[src/rtl/receive_packet_seg_if.sv]
// Packet word bus between the deframer (master) and receive_packet_seg (slave).
// One transfer moves a whole framed packet: 5 header words followed by the payload.
interface receive_packet_seg_if #(
    parameter int DATA_WORDS = 4
);
    logic                            pkt_valid;
    logic                            pkt_ready;
    logic [32*(5+DATA_WORDS)-1:0]    packet;

    modport master (output pkt_valid, output packet, input pkt_ready);
    modport slave  (input pkt_valid, input packet, output pkt_ready);
endinterface

[src/rtl/receive_packet_seg.sv]
// Lasernet packet receiver: checksum check, sequence tracking and message assembly.
// Define REORDER_EN to store out-of-order segments and skip next_sn past filled gaps.
module receive_packet_seg #(
    parameter int         DATA_WORDS   = 4,
    parameter int         NUM_SEGMENTS = 5,
    parameter logic [7:0] BLANK_BYTE   = 8'h20
) (
    input  logic                                  clk,
    input  logic                                  reset,
    receive_packet_seg_if.slave                   pkt_if,
    input  logic [31:0]                           ISN,
    output logic [31:0]                           seq,
    output logic [31:0]                           ack,
    output logic [8:0]                            flags,
    output logic [32*DATA_WORDS*NUM_SEGMENTS-1:0] message,
    output logic [NUM_SEGMENTS-1:0]               seg_valid,
    output logic [31:0]                           next_sn,
    output logic                                  msg_complete,
    output logic [15:0]                           bad_count,
    output logic [15:0]                           dup_count
);

    localparam int PKT_BITS  = 32 * (5 + DATA_WORDS);
    localparam int SEG_BITS  = 32 * DATA_WORDS;
    localparam int MSG_BITS  = SEG_BITS * NUM_SEGMENTS;
    localparam int HALFWORDS = 2 * (5 + DATA_WORDS);
    localparam int W2_LSB    = PKT_BITS - 64;
    localparam int W3_LSB    = PKT_BITS - 96;
    localparam int W4_LSB    = PKT_BITS - 128;
    localparam logic [31:0] LAST_SN = 32'(NUM_SEGMENTS);

    typedef enum logic [1:0] {
        IDLE,
        CAPTURE,
        CHECK
    } state_t;

    state_t                state_q, state_d;
    logic [PKT_BITS-1:0]   pkt_q, pkt_d;
    logic                  pkt_ready_q, pkt_ready_d;
    logic [31:0]           seq_q, seq_d;
    logic [31:0]           ack_q, ack_d;
    logic [8:0]            flags_q, flags_d;
    logic [MSG_BITS-1:0]   message_q, message_d;
    logic [NUM_SEGMENTS-1:0] seg_valid_q, seg_valid_d;
    logic [31:0]           next_sn_q, next_sn_d;
    logic [15:0]           bad_count_q, bad_count_d;
    logic [15:0]           dup_count_q, dup_count_d;

    logic [31:0] word2, word3, sn;
    logic [8:0]  word4_flags;
    logic [15:0] csum;
    logic        csum_good, in_range, in_order, sn_is_old, write_seg;

    assign word2       = pkt_q[W2_LSB +: 32];
    assign word3       = pkt_q[W3_LSB +: 32];
    assign word4_flags = pkt_q[W4_LSB + 16 +: 9];

    assign sn        = word2 - ISN;
    assign in_range  = (sn != 32'd0) && (sn <= LAST_SN);
    assign in_order  = in_range && (sn == next_sn_q);
    assign sn_is_old = (sn != 32'd0) && (sn < next_sn_q);

    // Ones-complement sum over every halfword; a correct packet folds to 16'hFFFF.
    always_comb begin
        logic [31:0] sum;
        logic [31:0] fold1;
        logic [31:0] fold2;
        sum = 32'd0;
        for (int i = 0; i < HALFWORDS; i++) begin
            sum = sum + {16'h0, pkt_q[i*16 +: 16]};
        end
        fold1     = {16'h0, sum[15:0]} + {16'h0, sum[31:16]};
        fold2     = {16'h0, fold1[15:0]} + {16'h0, fold1[31:16]};
        csum      = ~fold2[15:0];
        csum_good = (csum == 16'h0);
    end

`ifdef REORDER_EN
    logic        sn_taken;
    logic [31:0] jump_sn;

    // Lowest empty slot above the incoming SN becomes the new next_sn.
    always_comb begin
        sn_taken = 1'b0;
        jump_sn  = LAST_SN + 32'd1;
        for (int k = 1; k <= NUM_SEGMENTS; k++) begin
            if (sn == 32'(k)) begin
                sn_taken = seg_valid_q[k-1];
            end
        end
        for (int k = NUM_SEGMENTS; k >= 1; k--) begin
            if ((32'(k) > sn) && !seg_valid_q[k-1]) begin
                jump_sn = 32'(k);
            end
        end
    end
`endif

    always_comb begin
        state_d     = state_q;
        pkt_d       = pkt_q;
        seq_d       = seq_q;
        ack_d       = ack_q;
        flags_d     = flags_q;
        message_d   = message_q;
        seg_valid_d = seg_valid_q;
        next_sn_d   = next_sn_q;
        bad_count_d = bad_count_q;
        dup_count_d = dup_count_q;
        write_seg   = 1'b0;

        case (state_q)
            IDLE: begin
                if (pkt_if.pkt_valid && pkt_ready_q) begin
                    pkt_d   = pkt_if.packet;
                    state_d = CHECK;
                end
            end
            CAPTURE: begin
                state_d = CHECK;
            end
            CHECK: begin
                state_d = IDLE;
                if (!csum_good) begin
                    if (bad_count_q != 16'hFFFF) begin
                        bad_count_d = bad_count_q + 16'd1;
                    end
                end else begin
                    ack_d   = word3;
                    flags_d = word4_flags;
                    if (in_order) begin
                        write_seg = 1'b1;
`ifdef REORDER_EN
                        next_sn_d = jump_sn;
                        seq_d     = ISN + jump_sn - 32'd1;
`else
                        next_sn_d = next_sn_q + 32'd1;
                        seq_d     = word2;
`endif
                    end else if (sn_is_old
`ifdef REORDER_EN
                                 || (in_range && sn_taken)
`endif
                                 ) begin
                        if (dup_count_q != 16'hFFFF) begin
                            dup_count_d = dup_count_q + 16'd1;
                        end
                    end
`ifdef REORDER_EN
                    else if (in_range && (sn > next_sn_q)) begin
                        write_seg = 1'b1;
                    end
`endif
                end
            end
            default: begin
                state_d = IDLE;
            end
        endcase

        for (int k = 1; k <= NUM_SEGMENTS; k++) begin
            if (write_seg && (sn == 32'(k))) begin
                message_d[(k-1)*SEG_BITS +: SEG_BITS] = pkt_q[SEG_BITS-1:0];
                seg_valid_d[k-1] = 1'b1;
            end
        end

        pkt_ready_d = (state_d == IDLE);
    end

    always_ff @(posedge clk) begin
        if (reset) begin
            state_q     <= IDLE;
            pkt_q       <= '0;
            pkt_ready_q <= 1'b0;
            seq_q       <= 32'd0;
            ack_q       <= 32'd0;
            flags_q     <= 9'd0;
            message_q   <= {(MSG_BITS/8){BLANK_BYTE}};
            seg_valid_q <= '0;
            next_sn_q   <= 32'd1;
            bad_count_q <= 16'd0;
            dup_count_q <= 16'd0;
        end else begin
            state_q     <= state_d;
            pkt_q       <= pkt_d;
            pkt_ready_q <= pkt_ready_d;
            seq_q       <= seq_d;
            ack_q       <= ack_d;
            flags_q     <= flags_d;
            message_q   <= message_d;
            seg_valid_q <= seg_valid_d;
            next_sn_q   <= next_sn_d;
            bad_count_q <= bad_count_d;
            dup_count_q <= dup_count_d;
        end
    end

    assign pkt_if.pkt_ready = pkt_ready_q;
    assign seq              = seq_q;
    assign ack              = ack_q;
    assign flags            = flags_q;
    assign message          = message_q;
    assign seg_valid        = seg_valid_q;
    assign next_sn          = next_sn_q;
    assign msg_complete     = (next_sn_q > LAST_SN);
    assign bad_count        = bad_count_q;
    assign dup_count        = dup_count_q;

endmodule
[src/flat_wrapper.sv]
// flat-port wrapper written by rule: the top's interface ports become plain ports
module receive_packet_seg_flat 
#(
    parameter int         DATA_WORDS   = 4,
    parameter int         NUM_SEGMENTS = 5,
    parameter logic [7:0] BLANK_BYTE   = 8'h20
)
  (clk, reset, ISN, seq, ack, flags, message, seg_valid, next_sn, msg_complete, bad_count, dup_count, pkt_if_pkt_valid, pkt_if_packet, pkt_if_pkt_ready);
  receive_packet_seg_if #(.DATA_WORDS(DATA_WORDS)) pkt_if_i ();
  input  logic clk;
  input  logic reset;
  input  logic [31:0] ISN;
  output logic [31:0] seq;
  output logic [31:0] ack;
  output logic [8:0] flags;
  output logic [32*DATA_WORDS*NUM_SEGMENTS-1:0] message;
  output logic [NUM_SEGMENTS-1:0] seg_valid;
  output logic [31:0] next_sn;
  output logic msg_complete;
  output logic [15:0] bad_count;
  output logic [15:0] dup_count;
  input wire logic [$bits(pkt_if_i.pkt_valid)-1:0] pkt_if_pkt_valid;
  input wire logic [$bits(pkt_if_i.packet)-1:0] pkt_if_packet;
  output wire logic [$bits(pkt_if_i.pkt_ready)-1:0] pkt_if_pkt_ready;
  assign pkt_if_i.pkt_valid = pkt_if_pkt_valid;
  assign pkt_if_i.packet = pkt_if_packet;
  assign pkt_if_pkt_ready = pkt_if_i.pkt_ready;
  receive_packet_seg #(.DATA_WORDS(DATA_WORDS), .NUM_SEGMENTS(NUM_SEGMENTS), .BLANK_BYTE(BLANK_BYTE)) u_core (.clk(clk), .reset(reset), .pkt_if(pkt_if_i), .ISN(ISN), .seq(seq), .ack(ack), .flags(flags), .message(message), .seg_valid(seg_valid), .next_sn(next_sn), .msg_complete(msg_complete), .bad_count(bad_count), .dup_count(dup_count));
endmodule
[config.mk]
export PLATFORM = ihp-sg13g2
export DESIGN_NAME = receive_packet_seg_flat
export DESIGN_NICKNAME = d
export VERILOG_FILES = /design/src/rtl/receive_packet_seg_if.sv /design/src/rtl/receive_packet_seg.sv /design/src/flat_wrapper.sv
export SDC_FILE = /design/constraint.sdc
export NUM_CORES = 2
export LEC_CHECK = 0
export BUFFER_PORTS_ARGS = -buffer_cell sg13g2_buf_2
export CORE_ASPECT_RATIO = 1.1
export CORE_MARGIN = 18
export CORE_UTILIZATION = 41
export CTS_CLUSTER_SIZE = 8
export DETAILED_ROUTE_END_ITERATION = 8
export PLACE_DENSITY_LB_ADDON = 0.2
export SYNTH_ARGS = -nofsm -noshare
export SYNTH_HDL_FRONTEND = slang
export SYNTH_SLANG_ARGS = --single-unit
[constraint.sdc]
create_clock -name clk -period 5.1 [get_ports clk]
set_input_delay 0.51 -clock clk [delete_from_list [all_inputs] [get_ports clk]]
set_output_delay 0.51 -clock clk [all_outputs]
set_load 0.02 [all_outputs]
==> impl_metrics.ini <==
[sta]
fin_ws_ns = -0.177
skew_ns = 0.0275
tns_ns = -37.26
rsz0062_at_grt = yes
slew_headroom_pct = 80.5
finalHoldViolations = 0
slew_violations = 0
max_freq_ghz = 0.189
finalSetupViolCount = 578
fanout_violations = 1
fin_crit_ns = 5.28
tightest_slew_ns = 0.490
min_period_over_period_pct = 103

[logic_synthesis]
syn_area_um2 = 119000
syn-mean-instance-area_um2 = 16.0
synth_xor_area_share_pct = 6.53
synth_comb_area_leader = simple AND/OR/NAND/NOR gates
synth_top_flop_cell = dfrbpq_1
ys_warn_count = 1
syn-instance-count = 7449
synth.area.mux_share_pct = 1.95
seq_area_frac_synth_pct = 44.0
synth_compound_area_share_pct = 15.2
ys_types = 38
synthSimpleGateAreaFrac_pct = 21.0
synth_seq_cells = 1072

[clocking]
cts_buffers = 183
clk_pin_slew_ns = 0.03
cts_max_level = 5
ctsHoldBuffers = 0
cts_tree = built
clock-sinks = 1072
clockBufferDepth = 4
cts_root_buffer = buf_16
clkLatencyLatePin_ns = 0.45

[routing]
drc = 0
vias = 58727
via_per_inst = 5.76
ant_nets = 0
routed_wirelength_um = 354000
wl_per_cell_um = 34.7
drt_iter0_markers = 3945
drt-pass1-iter-count = 7

[floorplan]
pin_count = 1107
start_util_pct = 41.3
dieArea_um2 = 332000
die_h_um = 602
core_um2 = 290000
taps = 0
fp.dieW_um = 551
rows = 149

[placed_design]
placed_cell_area_um2 = 137000
io_buffers = 1106
dp_slack_ns = -0.446
dp_hpwl_um = 294000
place_congestion = 0.613

[setup_path]
cp.required_ns = 5.42
rr_endpoint = u_core.message[357]
slowest_stage = and4_1
r2r_cells = 35
setup.worst_path.start = u_core.pkt_q[0]
critPathMaxFanout = 6
cp-start-kind = flip-flop
critPathKind = flip-flop to flip-flop
r2r_start = u_core.pkt_q[0]
end_kind = flip-flop
rrSetupSlack_ns = -0.18
critPathMaxStageDelay_ns = 0.26
worstPathArrival_ns = 5.60

[final_layout]
final_nets = 10518
fill_cells = 16452
area_growth_syn_to_layout_pct = 26.8
final_cell_area_um2 = 151000
drive_gt1_share_pct = 25.1
final_core_util_pct = 52.3

[run]
cap_violations = 0

[status]
violations = fanout limit, setup timing
status = finished with violations

[worst_hold_path]
holdPathEnd = u_core.pkt_q[260]
hold_path_depth = 3
hold_class = input pin to flip-flop
hp-start = pkt_if_packet[260]

[power_and_ir_drop]
power.leakage_uw = 9.63
power.density_nw_per_um2 = 161
peakVddDrop_mv = 8.12
p_total_uw = 24500

[global_route]
gr-total-overflow = 0
grt_pass1_wl_um = 486000
grt_max_degree = 17
grt_use_total_pct = 13.2
grt_pass1_vias = 58009
antenna_found_initial = 3
-- cells in the final DEF, fill, tap and decap left out, types with 11 or more instances in the layout --
| cell type | synthesis | final |
|---|---|---|
| nand3_1 | 109 | 109 |
| buf_4 | 33 | 24 |
| a21oi_2 | 277 | 356 |
| o21ai_1 | 289 | 289 |
| nor2_1 | 347 | 341 |
| nor2_2 | 33 | 39 |
| and2_1 | 141 | 141 |
| a21o_1 | 121 | 119 |
| dfrbpq_1 | 1072 | 1063 |
| buf_8 | 84 | 134 |
| nor2b_1 | 101 | 96 |
| buf_16 | 85 | 304 |
| tiehi | 1 | 1072 |
| nand2b_1 | 682 | 679 |
| buf_1 | 617 | 875 |
| nand3b_1 | 20 | 20 |
| nor4_1 | 46 | 36 |
| and3_1 | 31 | 30 |
| xnor2_1 | 419 | 419 |
| a21oi_1 | 573 | 494 |
| or4_1 | 11 | 11 |
| nor3_1 | 105 | 101 |
| mux2_1 | 123 | 123 |
| nand4_1 | 72 | 72 |
| nor4_2 | 16 | 26 |
| or2_1 | 125 | 125 |
| inv_1 | 388 | 388 |
| a22oi_1 | 337 | 337 |
| xor2_1 | 118 | 118 |
| nand2_2 | 333 | 400 |
| buf_2 | 82 | 1243 |
| and4_1 | 22 | 21 |
| or3_1 | 38 | 38 |
| nand2_1 | 515 | 448 |
| a221oi_1 | 74 | 74 |
-- timing repair --
action                     CTS  global route
setup endpoints to repair  712           741
gates resized for setup     44           513
pin swaps                   55           231
setup buffers               49            71
hold endpoints to repair     0             0
-- cells in the mapped netlist, types with 3 or more instances --
| cell type | count | share of area (%) |
|---|---|---|
| nand3b_1 | 20 | 0.21 |
| nand2b_1 | 682 | 5.2 |
| a21o_1 | 121 | 1.3 |
| o21ai_1 | 289 | 2.2 |
| a22oi_1 | 337 | 3.1 |
| nor3_1 | 105 | 0.80 |
| and3_1 | 31 | 0.33 |
| or2_1 | 125 | 0.95 |
| buf_4 | 33 | 0.40 |
| xor2_1 | 118 | 1.4 |
| inv_1 | 388 | 1.8 |
| nand2_1 | 515 | 3.1 |
| nand2_2 | 333 | 3.0 |
| buf_2 | 82 | 0.62 |
| nor2b_1 | 101 | 0.77 |
| buf_8 | 84 | 1.7 |
| a221oi_1 | 74 | 0.90 |
| nor4_2 | 16 | 0.29 |
| buf_16 | 85 | 3.2 |
| nand3_1 | 109 | 0.83 |
| xnor2_1 | 419 | 5.1 |
| nor2_2 | 33 | 0.30 |
| nor4_1 | 46 | 0.42 |
| nor3_2 | 5 | 0.068 |
| nor2_1 | 347 | 2.1 |
| and4_1 | 22 | 0.27 |
| a21oi_1 | 573 | 4.4 |
| nand4_1 | 72 | 0.66 |
| a21oi_2 | 277 | 3.4 |
| buf_1 | 617 | 3.7 |
| mux2_1 | 123 | 1.9 |
| dfrbpq_1 | 1072 | 44 |
| or3_1 | 38 | 0.40 |
| or4_1 | 11 | 0.13 |
| mux2_2 | 3 | 0.050 |
| and2_1 | 141 | 1.1 |
-- final cells by class --
type                    instances  area, um2  share of cell area [%]
tie cells                    1072       7780                    5.14
inverters                     388       2110                    1.39
repair buffers               2391      26400                    17.4
flip-flops and latches       1072      52500                    34.7
diodes                          1       5.44                 0.00359
multi-input cells            5087      54100                    35.7
clock buffers                 189       8570                    5.66
-- report_power, final --
part / internal (uW) / switching, uW
Sequential: 11400 / 109
Clock: 5390 / 2780
Combinational: 1980 / 2750
Total: 18800 / 5640
-- per-layer routing --
layer,GRT usage [%],part of all wire [%],up-vias,wire length [um]
Metal3,22.9,48,1624,168000
Metal1,-,-,29769,-
Metal5,0.0112,0.086,-,304
Metal4,0.454,3.7,28,13000
Metal2,29.9,49,27306,173000
-- critical path: cells and delay by family (launching register included) --
kind / cells / cell delay, ns
DFF: 1 / 0.22
and+or+nand+nor: 13 / 1.91
buffers and inverters: 11 / 1.28
muxes: 2 / 0.30
AOI/OAI and AO/OA: 9 / 1.45
-- through the flow --
stage          std cells  hold slack [ns]
5_1_grt            10200           0.0514
4_1_cts            10135           0.0723
3_5_place_dp        9898            0.293
6_report           10200            0.240
3_3_place_gp        9891            0.292
2_1_floorplan       8520            0.311
-- cells by family (layout without fill, tap and decap cells) --
| family | after synthesis | in the layout |
|---|---|---|
| xor+xnor | 537 | 537 |
| compound gates | 1671 | 1671 |
| buf+inv | 1289 | 2968 |
| flops | 1072 | 1072 |
| simple gates | 2752 | 2752 |
| other cells | 1 | 1073 |
| mux | 127 | 127 |
-- worst max-delay path by stage --
stage                                     end  cells after the start  slack (ns)
after floorplan           u_core.message[261]                     36        0.47
after global placement    u_core.message[131]                     32       -0.25
after detailed placement  u_core.message[241]                     34       -0.45
after CTS                 u_core.message[139]                     36       0.002
after global routing      u_core.message[160]                     36       -0.39
final                     u_core.message[357]                     35       -0.18
-- sequential cells by signal, summed over array words and instances (netlist names) --
signal / count
u_core.message: 640
u_core.seg_valid: 5
u_core.flags: 9
u_core.dup_count: 16
u_core.next_sn: 32
u_core.pkt_if.pkt_ready: 1
u_core.ack: 32
u_core.pkt_q: 288
u_core.seq: 32
u_core.state_q: 1
u_core.bad_count: 16
No activity file was read; power rests on OpenSTA's default activity.
